`config.mk`:
```
export PLATFORM = asap7
export DESIGN_NAME = array_write_loader
export DESIGN_NICKNAME = d
export VERILOG_FILES = /design/src/rtl/array_write_loader.sv
export SDC_FILE = /design/constraint.sdc
export NUM_CORES = 1
export LEC_CHECK = 0
export ABC_AREA = 0
export BUFFER_PORTS_ARGS = -buffer_cell BUFx2_ASAP7_75t_R
export CORE_ASPECT_RATIO = 0.7
export CORE_MARGIN = 1.5
export CORE_UTILIZATION = 50
export CORNER = TC
export CTS_BUF_LIST = BUFx8_ASAP7_75t_R
export DETAILED_ROUTE_END_ITERATION = 10
export PLACE_DENSITY = 0.77
export SYNTH_ARGS = -nofsm -noshare
export SYNTH_HDL_FRONTEND = slang
export SYNTH_SLANG_ARGS = --single-unit
```
`constraint.sdc`:
```
# times in ps, capacitances in fF
create_clock -name clock -period 580 [get_ports clock]
set_clock_uncertainty 10 [all_clocks]
set_input_delay 29 -clock clock [delete_from_list [all_inputs] [get_ports clock]]
set_output_delay 29 -clock clock [all_outputs]
set_load 0.5 [all_outputs]
```
`src/rtl/array_write_loader.sv`:
```
// Sequential write engine for the display RAM: stores handshaked bytes at
// consecutive addresses, tracks the fill count and can sweep the array to zero.
module array_write_loader #(
    parameter int DEPTH      = 16,
    parameter int ADDR_WIDTH = 4,
    parameter int DATA_WIDTH = 8,
    parameter int WRAP       = 0
) (
    input  logic                  clock,
    input  logic                  reset,
    input  logic                  clear,
    input  logic                  inValid,
    input  logic [DATA_WIDTH-1:0] inData,
    output logic                  inReady,
    output logic                  memWriteEnable,
    output logic [ADDR_WIDTH-1:0] memWriteAddress,
    output logic [DATA_WIDTH-1:0] memWriteData,
    output logic [ADDR_WIDTH:0]   count,
    output logic                  full,
    output logic                  busy
);

    typedef enum logic [1:0] {IDLE, WRITE, CLEAR} state_t;

    localparam logic [ADDR_WIDTH:0]   DEPTH_COUNT = (ADDR_WIDTH + 1)'(DEPTH);
    localparam logic [ADDR_WIDTH-1:0] LAST_ADDR   = ADDR_WIDTH'(DEPTH - 1);
    localparam logic                  WRAP_EN     = (WRAP != 0);

    state_t                state;
    logic [ADDR_WIDTH-1:0] wp;
    logic                  pending;
    logic                  accept;

    assign full    = (count == DEPTH_COUNT);
    assign busy    = (state != IDLE);
    assign inReady = (state == IDLE) && !clear && (!full || WRAP_EN);
    assign accept  = inValid && inReady;

    always_ff @(posedge clock) begin
        if (reset) begin
            state           <= IDLE;
            wp              <= '0;
            count           <= '0;
            pending         <= 1'b0;
            memWriteEnable  <= 1'b0;
            memWriteAddress <= '0;
            memWriteData    <= '0;
        end else begin
            memWriteEnable <= 1'b0;
            case (state)
                IDLE: begin
                    if (clear) begin
                        state           <= CLEAR;
                        memWriteEnable  <= 1'b1;
                        memWriteAddress <= '0;
                        memWriteData    <= '0;
                    end else if (accept) begin
                        state           <= WRITE;
                        memWriteEnable  <= 1'b1;
                        memWriteAddress <= wp;
                        memWriteData    <= inData;
                    end
                end
                WRITE: begin
                    // Pointer wraps naturally because DEPTH is a power of two.
                    wp    <= wp + 1'b1;
                    count <= full ? count : count + 1'b1;
                    if (clear || pending) begin
                        state           <= CLEAR;
                        pending         <= 1'b1;
                        memWriteEnable  <= 1'b1;
                        memWriteAddress <= '0;
                        memWriteData    <= '0;
                    end else begin
                        state <= IDLE;
                    end
                end
                CLEAR: begin
                    // The write address doubles as the sweep index.
                    if (memWriteAddress == LAST_ADDR) begin
                        state   <= IDLE;
                        wp      <= '0;
                        count   <= '0;
                        pending <= 1'b0;
                    end else begin
                        memWriteEnable  <= 1'b1;
                        memWriteAddress <= memWriteAddress + 1'b1;
                        memWriteData    <= '0;
                    end
                end
                default: state <= IDLE;
            endcase
        end
    end

endmodule

```
==> results of run 1 <==
[kinds of logic (layout without fill, tap and decap cells)]
| group | count (synthesis) | in the layout |
|---|---|---|
| flip-flops | 25 | 25 |
| AO/OA/AOI/OAI | 32 | 32 |
| AND/OR/NAND/NOR | 53 | 53 |
| XOR/XNOR | 5 | 5 |
| buffers and inverters | 33 | 64 |
[cells in the mapped netlist, drive strengths merged]
library cell / n / area share
BUF: 6 / 0.035
AOI21: 1 / 0.0061
AND4: 1 / 0.0054
XNOR2: 4 / 0.034
OA21: 12 / 0.064
AND3: 12 / 0.055
INV: 27 / 0.062
AO21: 3 / 0.014
AO32: 2 / 0.012
OR5: 1 / 0.0061
OAI22: 1 / 0.0077
AND5: 1 / 0.0061
OA211: 5 / 0.031
NOR2: 7 / 0.032
OR3: 6 / 0.028
XOR2: 1 / 0.0084
DFFHQN: 25 / 0.38
NOR3: 2 / 0.017
OAI21: 1 / 0.0061
NAND2: 6 / 0.031
AO221: 3 / 0.023
OR4: 1 / 0.0054
AND2: 16 / 0.092
AOI211: 3 / 0.028
AO33: 1 / 0.0077
[repair_timing]
action,CTS,global route
endpoints found under the hold margin,3,0
hold buffers,1,0
setup buffers,0,0
[layer usage]
metal  up-vias  share of wire  wire length [µm]  global-route usage
M1         556              -                 -                   -
M2         710           0.40               149               0.126
M3         110           0.46               172               0.105
M4          23           0.11                41              0.0220
M5           0          0.037                14              0.0164
M6           0              0                 0                   0
M7           -              0                 0                   0
[flip-flops by register name, indices dropped and copies added (netlist names)]
name,cells
count,5
pending,1
memWriteEnable,1
memWriteAddress,4
memWriteData,8
wp,4
state,2
[stage by stage]
step / power [µW] / util / hold slack [ps] / setup slack [ps] / cell area, µm²
finish: 111 / 0.627 / 6.19 / 243 / 22.4
global route: 113 / 0.627 / 7.79 / 233 / 22.4
CTS: 111 / 0.627 / 6.19 / 247 / 22.4
detailed placement: 78.5 / 0.609 / 41.7 / 245 / 21.7
global placement: 78.1 / 0.609 / 40.7 / 252 / 21.7
floorplan: 74.3 / - / 13.7 / 312 / 19.0
[how the worst max path moves through the flow]
stage               startpoint                  to  slack [ps]  depth (start not counted)
CTS                   count[0]  memWriteAddress[0]         247                          5
floorplan             count[0]     memWriteData[1]         312                          6
global placement      count[0]  memWriteAddress[0]         252                          5
detailed placement    count[0]  memWriteAddress[0]         245                          5
global route          count[0]  memWriteAddress[0]         233                          5
finish                count[0]  memWriteAddress[0]         243                          5
[area by class of cell]
class,count,area [µm²]
clock buffers,3,0.525
clock inverters,1,0.0437
fillers,185,13.3
inverters,27,1.18
multi-input cells,90,9.87
flip-flops and latches,25,7.29
well taps,36,1.05
repair buffers,33,2.41
[power by group]
group | switching [µW] | internal [µW]
sequential | 2.50 | 54.6
combinational | 9.90 | 9.95
clock | 15.6 | 18.0
[tightest hold or removal path: stages]
cell and delay, ps:
BUFx2 13, BUFx2 23, AOI21x1 10
==> reports/qor.csv, run 1 <==
stage;metric;value;unit
clock_tree;cts_num_sinks;25;
logic_synthesis;synth.distinct_cells;29;
routing;postRouteAntennaNets;0;
floorplanning;rows;18;
critical_path;critPathCaptureType;flop;
global_route;grt_max_degree;20;
floorplanning;fp.dieH;8.16;µm
hold_path;hold_start;reset;
logic_synthesis;synth-simple-area-share;0.278;
clock_tree;cts_tree;built;
timing;drv_slew;0;
critical_path;cp_max_fo;14;
floorplanning;dieWidth;10.4;µm
hold_path;hold_end;wp[0];
clock_tree;clk_pin_slew_worst_paths;17;ps
clock_tree;insertion_delay;46;ps
global_route;grt_pass1_vias;1339;
routing;wl;377;µm
routing;viasPerCell;6.51;
floorplanning;die_area;84.6;µm²
timing;max_freq;2970;MHz
run_status;run_status;complete, no violations;
timing;max-slew-margin-rel;0.438;
placed_design;dp_hpwl;297;µm
critical_path;rr_startpoint;count[0];
critical_path;rr_worst_depth;5;
logic_synthesis;synth_warnings;1;
global_route;overflow;0;
logic_synthesis;yosys.area_share.adder;0;
hold_path;hp-class;input pin to flop;
placed_design;dp.cells;210;
critical_path;critical_path_arrival;361;ps
critical_path;critPathBufInv;0;
critical_path;r2r_setup_slack;243;ps
routing;wl_per_cell;1.75;µm
clock_tree;cts_resized;0;
power;powerDensity;4950;nW/µm²
routing;drc;0;
critical_path;crit_chain;AND4x1 -> AOI211x1 -> AOI211x1 -> AO221x1 -> OA211x2;
timing;tightest_slew;180;ps
layout;layout-drive-gt1-share;0.425;
critical_path;crit_path_top_delay_cell;AOI211x1;
power;vdd_drop_max;1730;µV
logic_synthesis;synth_comb_area_leader;simple AND/OR/NAND/NOR gates;
critical_path;cp.required;604;ps
hold_path;whs_path_depth;3;
logic_synthesis;synthesis.area;19.0;µm²
run;maxCapViolCount;0;
timing;min_period;337;ps
logic_synthesis;synthesis.nets;160;
routing;first_pass_iters;3;
clock_tree;numCtsBuffers;3;
clock_tree;root_buffer;BUFx8;
placed_design;gp_congestion;0.493;
global_route;globalRouteTotalUtil;0.0554;
routing;route.vias.total;1399;
layout;diodes;0;
clock_tree;htree_num_levels;1;
layout;layout.cells.non_filler;215;
critical_path;crit_path_start_kind;flop;
layout;final_common_cell;BUFx2;
critical_path;slowest_delay;90;ps
logic_synthesis;syn_inst;148;
critical_path;r2r-end;memWriteAddress[0];
timing;setup_viol;0;
placed_design;port_buffers;32;
floorplanning;io_pins;33;
floorplanning;initial_core_util;0.533;
timing;rsz0062_at_grt;no;
critical_path;crit_path_frequent_cell;AOI211x1;
logic_synthesis;synth-xor-area-share;0.0422;
critical_path;critical-path-top-delay-family;compound AO/OA/AOI/OAI gates;
logic_synthesis;syn_avg_cell_area;0.128;µm²
clock_tree;cts_buffer_depth;2;
timing;fin_crit_sh;0.581;
routing;drt_iter0_markers;53;
timing;hold_violations;0;
logic_synthesis;seq_area_frac_synth;0.383;
logic_synthesis;synth_compound_area_frac;0.199;
power;leakage;0.0210;µW
floorplanning;core;35.7;µm²
global_route;grt_pass1_wl;615;µm
critical_path;path_class;flop to flop;
layout;layout_common_cells;33 x BUFx2, 28 x INVx1, 25 x DFFHQNx1, 12 x AND3x1, 12 x OA21x2;
layout;syn2layout_area_growth;17.6;%
layout;nets;192;
timing;fin_setup_tns;0;ps
logic_synthesis;ys_ff_latch;25;
Note: power is estimated with default switching activity, not from simulation.
==> run 2: changes to the inputs <==
==> constraint.sdc (replaced) <==
# times in ps, capacitances in fF
create_clock -name clock -period 340 [get_ports clock]
set_clock_uncertainty 10 [all_clocks]
set_input_delay 17 -clock clock [delete_from_list [all_inputs] [get_ports clock]]
set_output_delay 17 -clock clock [all_outputs]
set_load 0.5 [all_outputs]
==> run 2 against run 1 <==
Against the previous run:
- global-route usage is 0.15 points higher
- critical path depth is 2 higher
- count of clock-buffer cells in the layout stayed put
- critical path type unchanged
- die area stayed put
- hold slack worse by 4.2 ps
- sequential power is 70% higher
- via count is 1.0% higher
==> reports/qor.csv, run 2 (same netlist as run 1, synthesis figures left out) <==
stage;metric;value;unit;change
timing;max_freq;3520;MHz;was 2970 MHz
run;maxCapViolCount;0;;unchanged
layout;largest-register;memWriteData;;unchanged
critical_path;rr_startpoint;state[0];;was count[0]
timing;max-slew-margin-rel;0.618;;was 0.438
layout;syn2layout_area_growth;22.2;%;was 17.6%
timing;hold_violations;0;;unchanged
layout;largest_reg_flops;8;;unchanged
clock_tree;cts_num_sinks;25;;unchanged
hold_path;hold_end;memWriteData[3];;was wp[0]
floorplanning;fp.dieH;8.16;µm;unchanged
power;powerDensity;8270;nW/µm²;was 4950 nW/µm²
global_route;grt_pass1_vias;1351;;was 1339
routing;viasPerCell;6.25;;was 6.51
hold_path;hp-class;input pin to flop;;unchanged
layout;top_regs;memWriteData (8), count (5);;unchanged
placed_design;dp_hpwl;298;µm;was 297 µm
timing;drv_slew;0;;unchanged
critical_path;cp.required;373;ps;was 604 ps
floorplanning;io_pins;33;;unchanged
clock_tree;htree_num_levels;1;;unchanged
floorplanning;initial_core_util;0.533;;unchanged
critical_path;r2r-end;memWriteAddress[1];;was memWriteAddress[0]
layout;layout-drive-gt1-share;0.463;;was 0.425
critical_path;critPathCaptureType;flop;;unchanged
routing;drt_iter0_markers;68;;was 53
critical_path;crit_path_top_delay_cell;DFFHQNx1;;was AOI211x1
placed_design;gp_congestion;0.496;;was 0.493
layout;layout_common_cells;41 x BUFx2, 27 x INVx1, 25 x DFFHQNx1, 12 x AND3x1, 12 x OA21x2;;was 33 x BUFx2, 28 x INVx1, 25 x DFFHQNx1, 12 x AND3x1, 12 x OA21x2
critical_path;path_class;flop to flop;;unchanged
timing;setup_viol;0;;unchanged
timing;tightest_slew;122;ps;was 180 ps
critical_path;r2r_setup_slack;56;ps;was 243 ps
global_route;overflow;0;;unchanged
layout;fin_util;0.651;;was 0.627
global_route;globalRouteTotalUtil;0.0568;;was 0.0554
critical_path;crit_chain;BUFx3 -> NAND2x2 -> AOI211x1 -> AOI211x1 -> BUFx3 -> AO221x1 -> OA211x2;;was AND4x1 -> AOI211x1 -> AOI211x1 -> AO221x1 -> OA211x2
power;leakage;0.0220;µW;was 0.0210 µW
critical_path;critical-path-top-delay-family;compound AO/OA/AOI/OAI gates;;unchanged
hold_path;whs_path_depth;3;;unchanged
routing;route.vias.total;1413;;was 1399
critical_path;rr_worst_depth;7;;was 5
floorplanning;dieWidth;10.4;µm;unchanged
power;total_power;192;µW;was 111 µW
hold_path;hold_start;inData[3];;was reset
critical_path;critPathBufInv;2;;was 0
critical_path;crit_path_start_kind;flop;;unchanged
timing;min_period;284;ps;was 337 ps
routing;postRouteAntennaNets;0;;unchanged
routing;wl;387;µm;was 377 µm
timing;fin_setup_tns;0;ps;unchanged
floorplanning;die_area;84.6;µm²;unchanged
timing;rsz0062_at_grt;no;;unchanged
global_route;grt_max_degree;20;;unchanged
clock_tree;clk_pin_slew_worst_paths;18;ps;was 17 ps
routing;wl_m3;185;µm;was 172 µm
layout;nets;203;;was 192
layout;final_common_cell;BUFx2;;unchanged
routing;m2_length;147;µm;was 149 µm
clock_tree;numCtsBuffers;3;;unchanged
routing;drc;0;;unchanged
run_status;run_status;complete, no violations;;unchanged
clock_tree;cts_buffer_depth;2;;unchanged
timing;fin_crit_sh;0.835;;was 0.581
power;vdd_drop_max;2620;µV;was 1730 µV
floorplanning;core;35.7;µm²;unchanged
clock_tree;cts_tree;built;;unchanged
clock_tree;cts_resized;0;;unchanged
routing;wl_m4;36;µm;was 41 µm
global_route;grt_pass1_wl;621;µm;was 615 µm
clock_tree;root_buffer;BUFx8;;unchanged
critical_path;cp_max_fo;14;;unchanged
layout;diodes;0;;unchanged
routing;highest_layer;M5;;unchanged
critical_path;slowest_delay;71;ps;was 90 ps
critical_path;critical_path_arrival;317;ps;was 361 ps
clock_tree;insertion_delay;46;ps;about the same
placed_design;port_buffers;32;;unchanged
routing;first_pass_iters;2;;was 3
routing;wl_per_cell;1.71;µm;was 1.75 µm
floorplanning;rows;18;;unchanged
-- run 2: power breakdown --
part	switching, µW	internal [µW]
sequential	3.75	93.0
clock	27.4	30.9
combinational	18.0	19.0
-- run 2: timing repair --
| item | CTS | global route |
|---|---|---|
| hold buffers | 9 | 0 |
| setup buffers | 0 | 0 |
| hold endpoints to repair | 10 | 0 |
-- run 2: worst max path at each step --
| stage | cells after the start | from | end |
|---|---|---|---|
| floorplan | 6 | count[0] | memWriteData[1] |
| global placement | 6 | memWriteAddress[0] | memWriteAddress[1] |
| detailed placement | 6 | count[0] | memWriteAddress[1] |
| CTS | 7 | state[0] | memWriteAddress[1] |
| global route | 6 | state[0] | memWriteData[3] |
| finish | 7 | state[0] | memWriteAddress[1] |
-- run 2: routing by layer --
metal / up-vias / global-route usage
M7: - / 0
M6: 0 / 0
M5: 0 / 0.0174
M4: 25 / 0.0234
M3: 94 / 0.120
M2: 716 / 0.114
M1: 578 / -
-- run 2: layout make-up --
class,instances,area (µm²)
clock inverters,1,0.0583
well taps,36,1.05
clock buffers,3,0.525
repair buffers,44,3.25
flip-flops and latches,25,7.29
multi-input cells,90,9.87
fillers,180,12.5
inverters,27,1.18
-- run 2: worst min-delay path: cells and delay by family --
family | cells | cell delay (ps)
buf+inv | 1 | 15
compound gates | 1 | 24
simple gates | 1 | 15
-- run 2: through the flow --
step                instances  cell area (µm²)  setup WS (ps)  hold slack (ps)
floorplan                 148             19.0           72.1             1.71
global placement          213             22.0           60.0             28.4
detailed placement        213             22.0           54.7             28.8
CTS                       226             23.2           57.1             1.20
global route              226             23.2           46.7             1.72
finish                    226             23.2           56.0             2.01
==> run 3: changes to the inputs <==
--- a/config.mk
+++ b/config.mk
@@ -13,7 +13,7 @@
 export CORNER = TC
 export CTS_BUF_LIST = BUFx8_ASAP7_75t_R
 export DETAILED_ROUTE_END_ITERATION = 10
-export PLACE_DENSITY = 0.77
+export PLACE_DENSITY = 0.8
 export SYNTH_ARGS = -nofsm -noshare
 export SYNTH_HDL_FRONTEND = slang
 export SYNTH_SLANG_ARGS = --single-unit
==> constraint.sdc (replaced) <==
# times in ps, capacitances in fF
create_clock -name clock -period 230 [get_ports clock]
set_clock_uncertainty 10 [all_clocks]
set_input_delay 11.5 -clock clock [delete_from_list [all_inputs] [get_ports clock]]
set_output_delay 11.5 -clock clock [all_outputs]
set_load 0.5 [all_outputs]
==> run 3 against run 2 <==
Against the previous run:
- the run now ends with negative setup slack unresolved
- flip-flop and latch count unchanged
- fmax up 8.6%
- global-route usage up 0.91 points
- via count up 16%
- cell area up 16%
- largest power group unchanged
- highest routed layer unchanged
==> reports/qor.csv, run 3 (same netlist as run 1, synthesis figures left out) <==
stage;metric;value;unit;change
power;total_power;302;µW;was 192 µW
layout;top_regs;memWriteData (8), count (5);;unchanged
timing;fin_crit_sh;1.14;;was 0.835
timing;min_period;262;ps;was 284 ps
placed_design;dp_hpwl;338;µm;was 298 µm
clock_tree;htree_num_levels;1;;unchanged
clock_tree;cts_tree;built;;unchanged
floorplanning;core;35.7;µm²;unchanged
timing;drv_slew;0;;unchanged
global_route;grt_pass1_wl;722;µm;was 621 µm
timing;hold_violations;0;;unchanged
layout;layout-drive-gt1-share;0.564;;was 0.463
critical_path;cp_max_fo;3;;was 14
placed_design;port_buffers;32;;unchanged
critical_path;path_class;flop to flop;;unchanged
routing;drt_iter0_markers;24;;was 68
clock_tree;root_buffer;BUFx8;;unchanged
power;vdd_drop_max;4210;µV;was 2620 µV
timing;tightest_slew;51.3;ps;was 122 ps
layout;layout_common_cells;42 x BUFx2, 31 x BUFx3, 26 x INVx1, 24 x DFFHQNx1;;was 41 x BUFx2, 27 x INVx1, 25 x DFFHQNx1, 12 x AND3x1, 12 x OA21x2
global_route;grt_pass1_vias;1554;;was 1351
critical_path;critical-path-top-delay-family;compound AO/OA/AOI/OAI gates;;unchanged
layout;final_common_cell;BUFx2;;unchanged
clock_tree;numCtsBuffers;3;;unchanged
routing;postRouteAntennaNets;0;;unchanged
floorplanning;rows;18;;unchanged
routing;drc;0;;unchanged
critical_path;slowest_delay;65;ps;was 71 ps
run_status;violations;negative setup slack;;
run_status;run_status;finished with violations;;was complete, no violations
layout;largest_reg_flops;8;;unchanged
layout;layout.cells.non_filler;261;;was 226
timing;rsz0062_at_grt;yes;;was no
timing;max_freq;3820;MHz;was 3520 MHz
placed_design;dp.cells;240;;was 213
layout;diodes;0;;unchanged
power;powerDensity;11200;nW/µm²;was 8270 nW/µm²
critical_path;crit_path_top_delay_cell;DFFHQNx1;;unchanged
critical_path;crit_chain;BUFx6f -> NAND2x2 -> AOI211x1 -> AOI211x1 -> BUFx6f -> AO221x1 -> OA211x2;;was BUFx3 -> NAND2x2 -> AOI211x1 -> AOI211x1 -> BUFx3 -> AO221x1 -> OA211x2
timing;max-slew-margin-rel;0.840;;was 0.618
timing;worst_slack;-31.6;ps;was 56.0 ps
routing;viasPerCell;6.28;;was 6.25
floorplanning;dieWidth;10.4;µm;unchanged
layout;num-fill-cells;153;;was 180
clock_tree;cts_buffer_depth;2;;unchanged
routing;first_pass_iters;4;;was 2
clock_tree;cts_num_sinks;25;;unchanged
critical_path;crit_path_start_kind;flop;;unchanged
power;leakage;0.0290;µW;was 0.0220 µW
routing;wl_per_cell;1.73;µm;was 1.71 µm
global_route;overflow;0;;unchanged
global_route;grt_max_degree;16;;was 20
floorplanning;initial_core_util;0.533;;unchanged
routing;route.vias.total;1638;;was 1413
layout;largest-register;memWriteData;;unchanged
floorplanning;fp.dieH;8.16;µm;unchanged
timing;setup_viol;21;;was 0
floorplanning;io_pins;33;;unchanged
placed_design;gp_congestion;0.505;;was 0.496
run;maxCapViolCount;0;;unchanged
critical_path;critPathCaptureType;flop;;unchanged
floorplanning;die_area;84.6;µm²;unchanged
critical_path;cp.required;262;ps;was 373 ps
critical_path;critical_path_arrival;294;ps;was 317 ps
hold_path;hp-class;input pin to flop;;unchanged
clock_tree;insertion_delay;46;ps;about the same
critical_path;critPathBufInv;2;;unchanged
routing;wl;451;µm;was 387 µm
layout;nets;238;;was 203
clock_tree;clk_pin_slew_worst_paths;17;ps;was 18 ps
global_route;globalRouteTotalUtil;0.0660;;was 0.0568
layout;syn2layout_area_growth;41.6;%;was 22.2%
-- run 3: cell types whose count changed in the layout (fill, tap and decap cells not counted), sizes merged --
cell and delta:
BUF +35
-- run 3: layer usage --
metal  up-vias  part of all wire  routed length [µm]  track usage
M7           -                 0                   0            0
M6           0                 0                   0            0
M5           0             0.069                  31       0.0279
M4          29             0.086                  39       0.0211
M3         114              0.49                 220        0.137
M2         848              0.35                 160        0.134
M1         647                 -                   -            -
-- run 3: final timing paths --
kind,start,to,slack [ps],cells past startpoint
setup / recovery,state[1],memWriteAddress[0],-32,7
hold / removal,inValid,state[0],2,3
setup reg to reg,state[1],memWriteAddress[0],-32,7
hold reg to reg,wp[1],wp[1],58,1
-- run 3: metrics by stage --
step | utilization | setup WS, ps | setup TNS [ps] | instance area [µm²] | hold WS [ps]
after floorplan | - | -32.9 | -337 | 19.1 | -3.79
after global placement | 0.692 | -26.8 | -392 | 24.7 | 23.3
after detailed placement | 0.692 | -30.6 | -452 | 24.7 | 24.5
after CTS | 0.751 | -32.1 | -388 | 26.8 | 1.12
after global routing | 0.754 | -37.4 | -549 | 26.9 | 0.351
final | 0.754 | -31.6 | -410 | 26.9 | 1.55
-- run 3: layout make-up --
cell class              instances  area, µm²  area share
inverters                      27       1.20      0.0444
repair buffers                 79       6.62       0.246
clock inverters                 1     0.0583     0.00217
flip-flops and latches         25       7.30       0.271
clock buffers                   3      0.525      0.0195
well taps                      36       1.05      0.0390
multi-input cells              90       10.2       0.378
-- run 3: where the power goes --
group / internal (µW) / switching [µW] / leakage, µW
clock network: 45.8 / 40.7 / 0.000767
logic: 41.6 / 33.1 / 0.0226
registers: 138 / 3.58 / 0.00560
total: 225 / 77.4 / 0.0290
-- run 3: worst reg2reg max path, stage by stage (launching register included) --
cell and delay (ps):
DFFHQNx1 65, BUFx6f 26, NAND2x2 9, AOI211x1 25, AOI211x1 30, BUFx6f 27
AO221x1 30, OA211x2 36
-- run 3: timing repair --
item | 4_1_cts | 5_1_grt
hold endpoints to repair | 13 | 0
setup buffers | 5 | 2
resized for setup | 6 | 1
setup endpoints to repair | 21 | 22
hold buffers | 11 | 0
pin swaps | 7 | 6
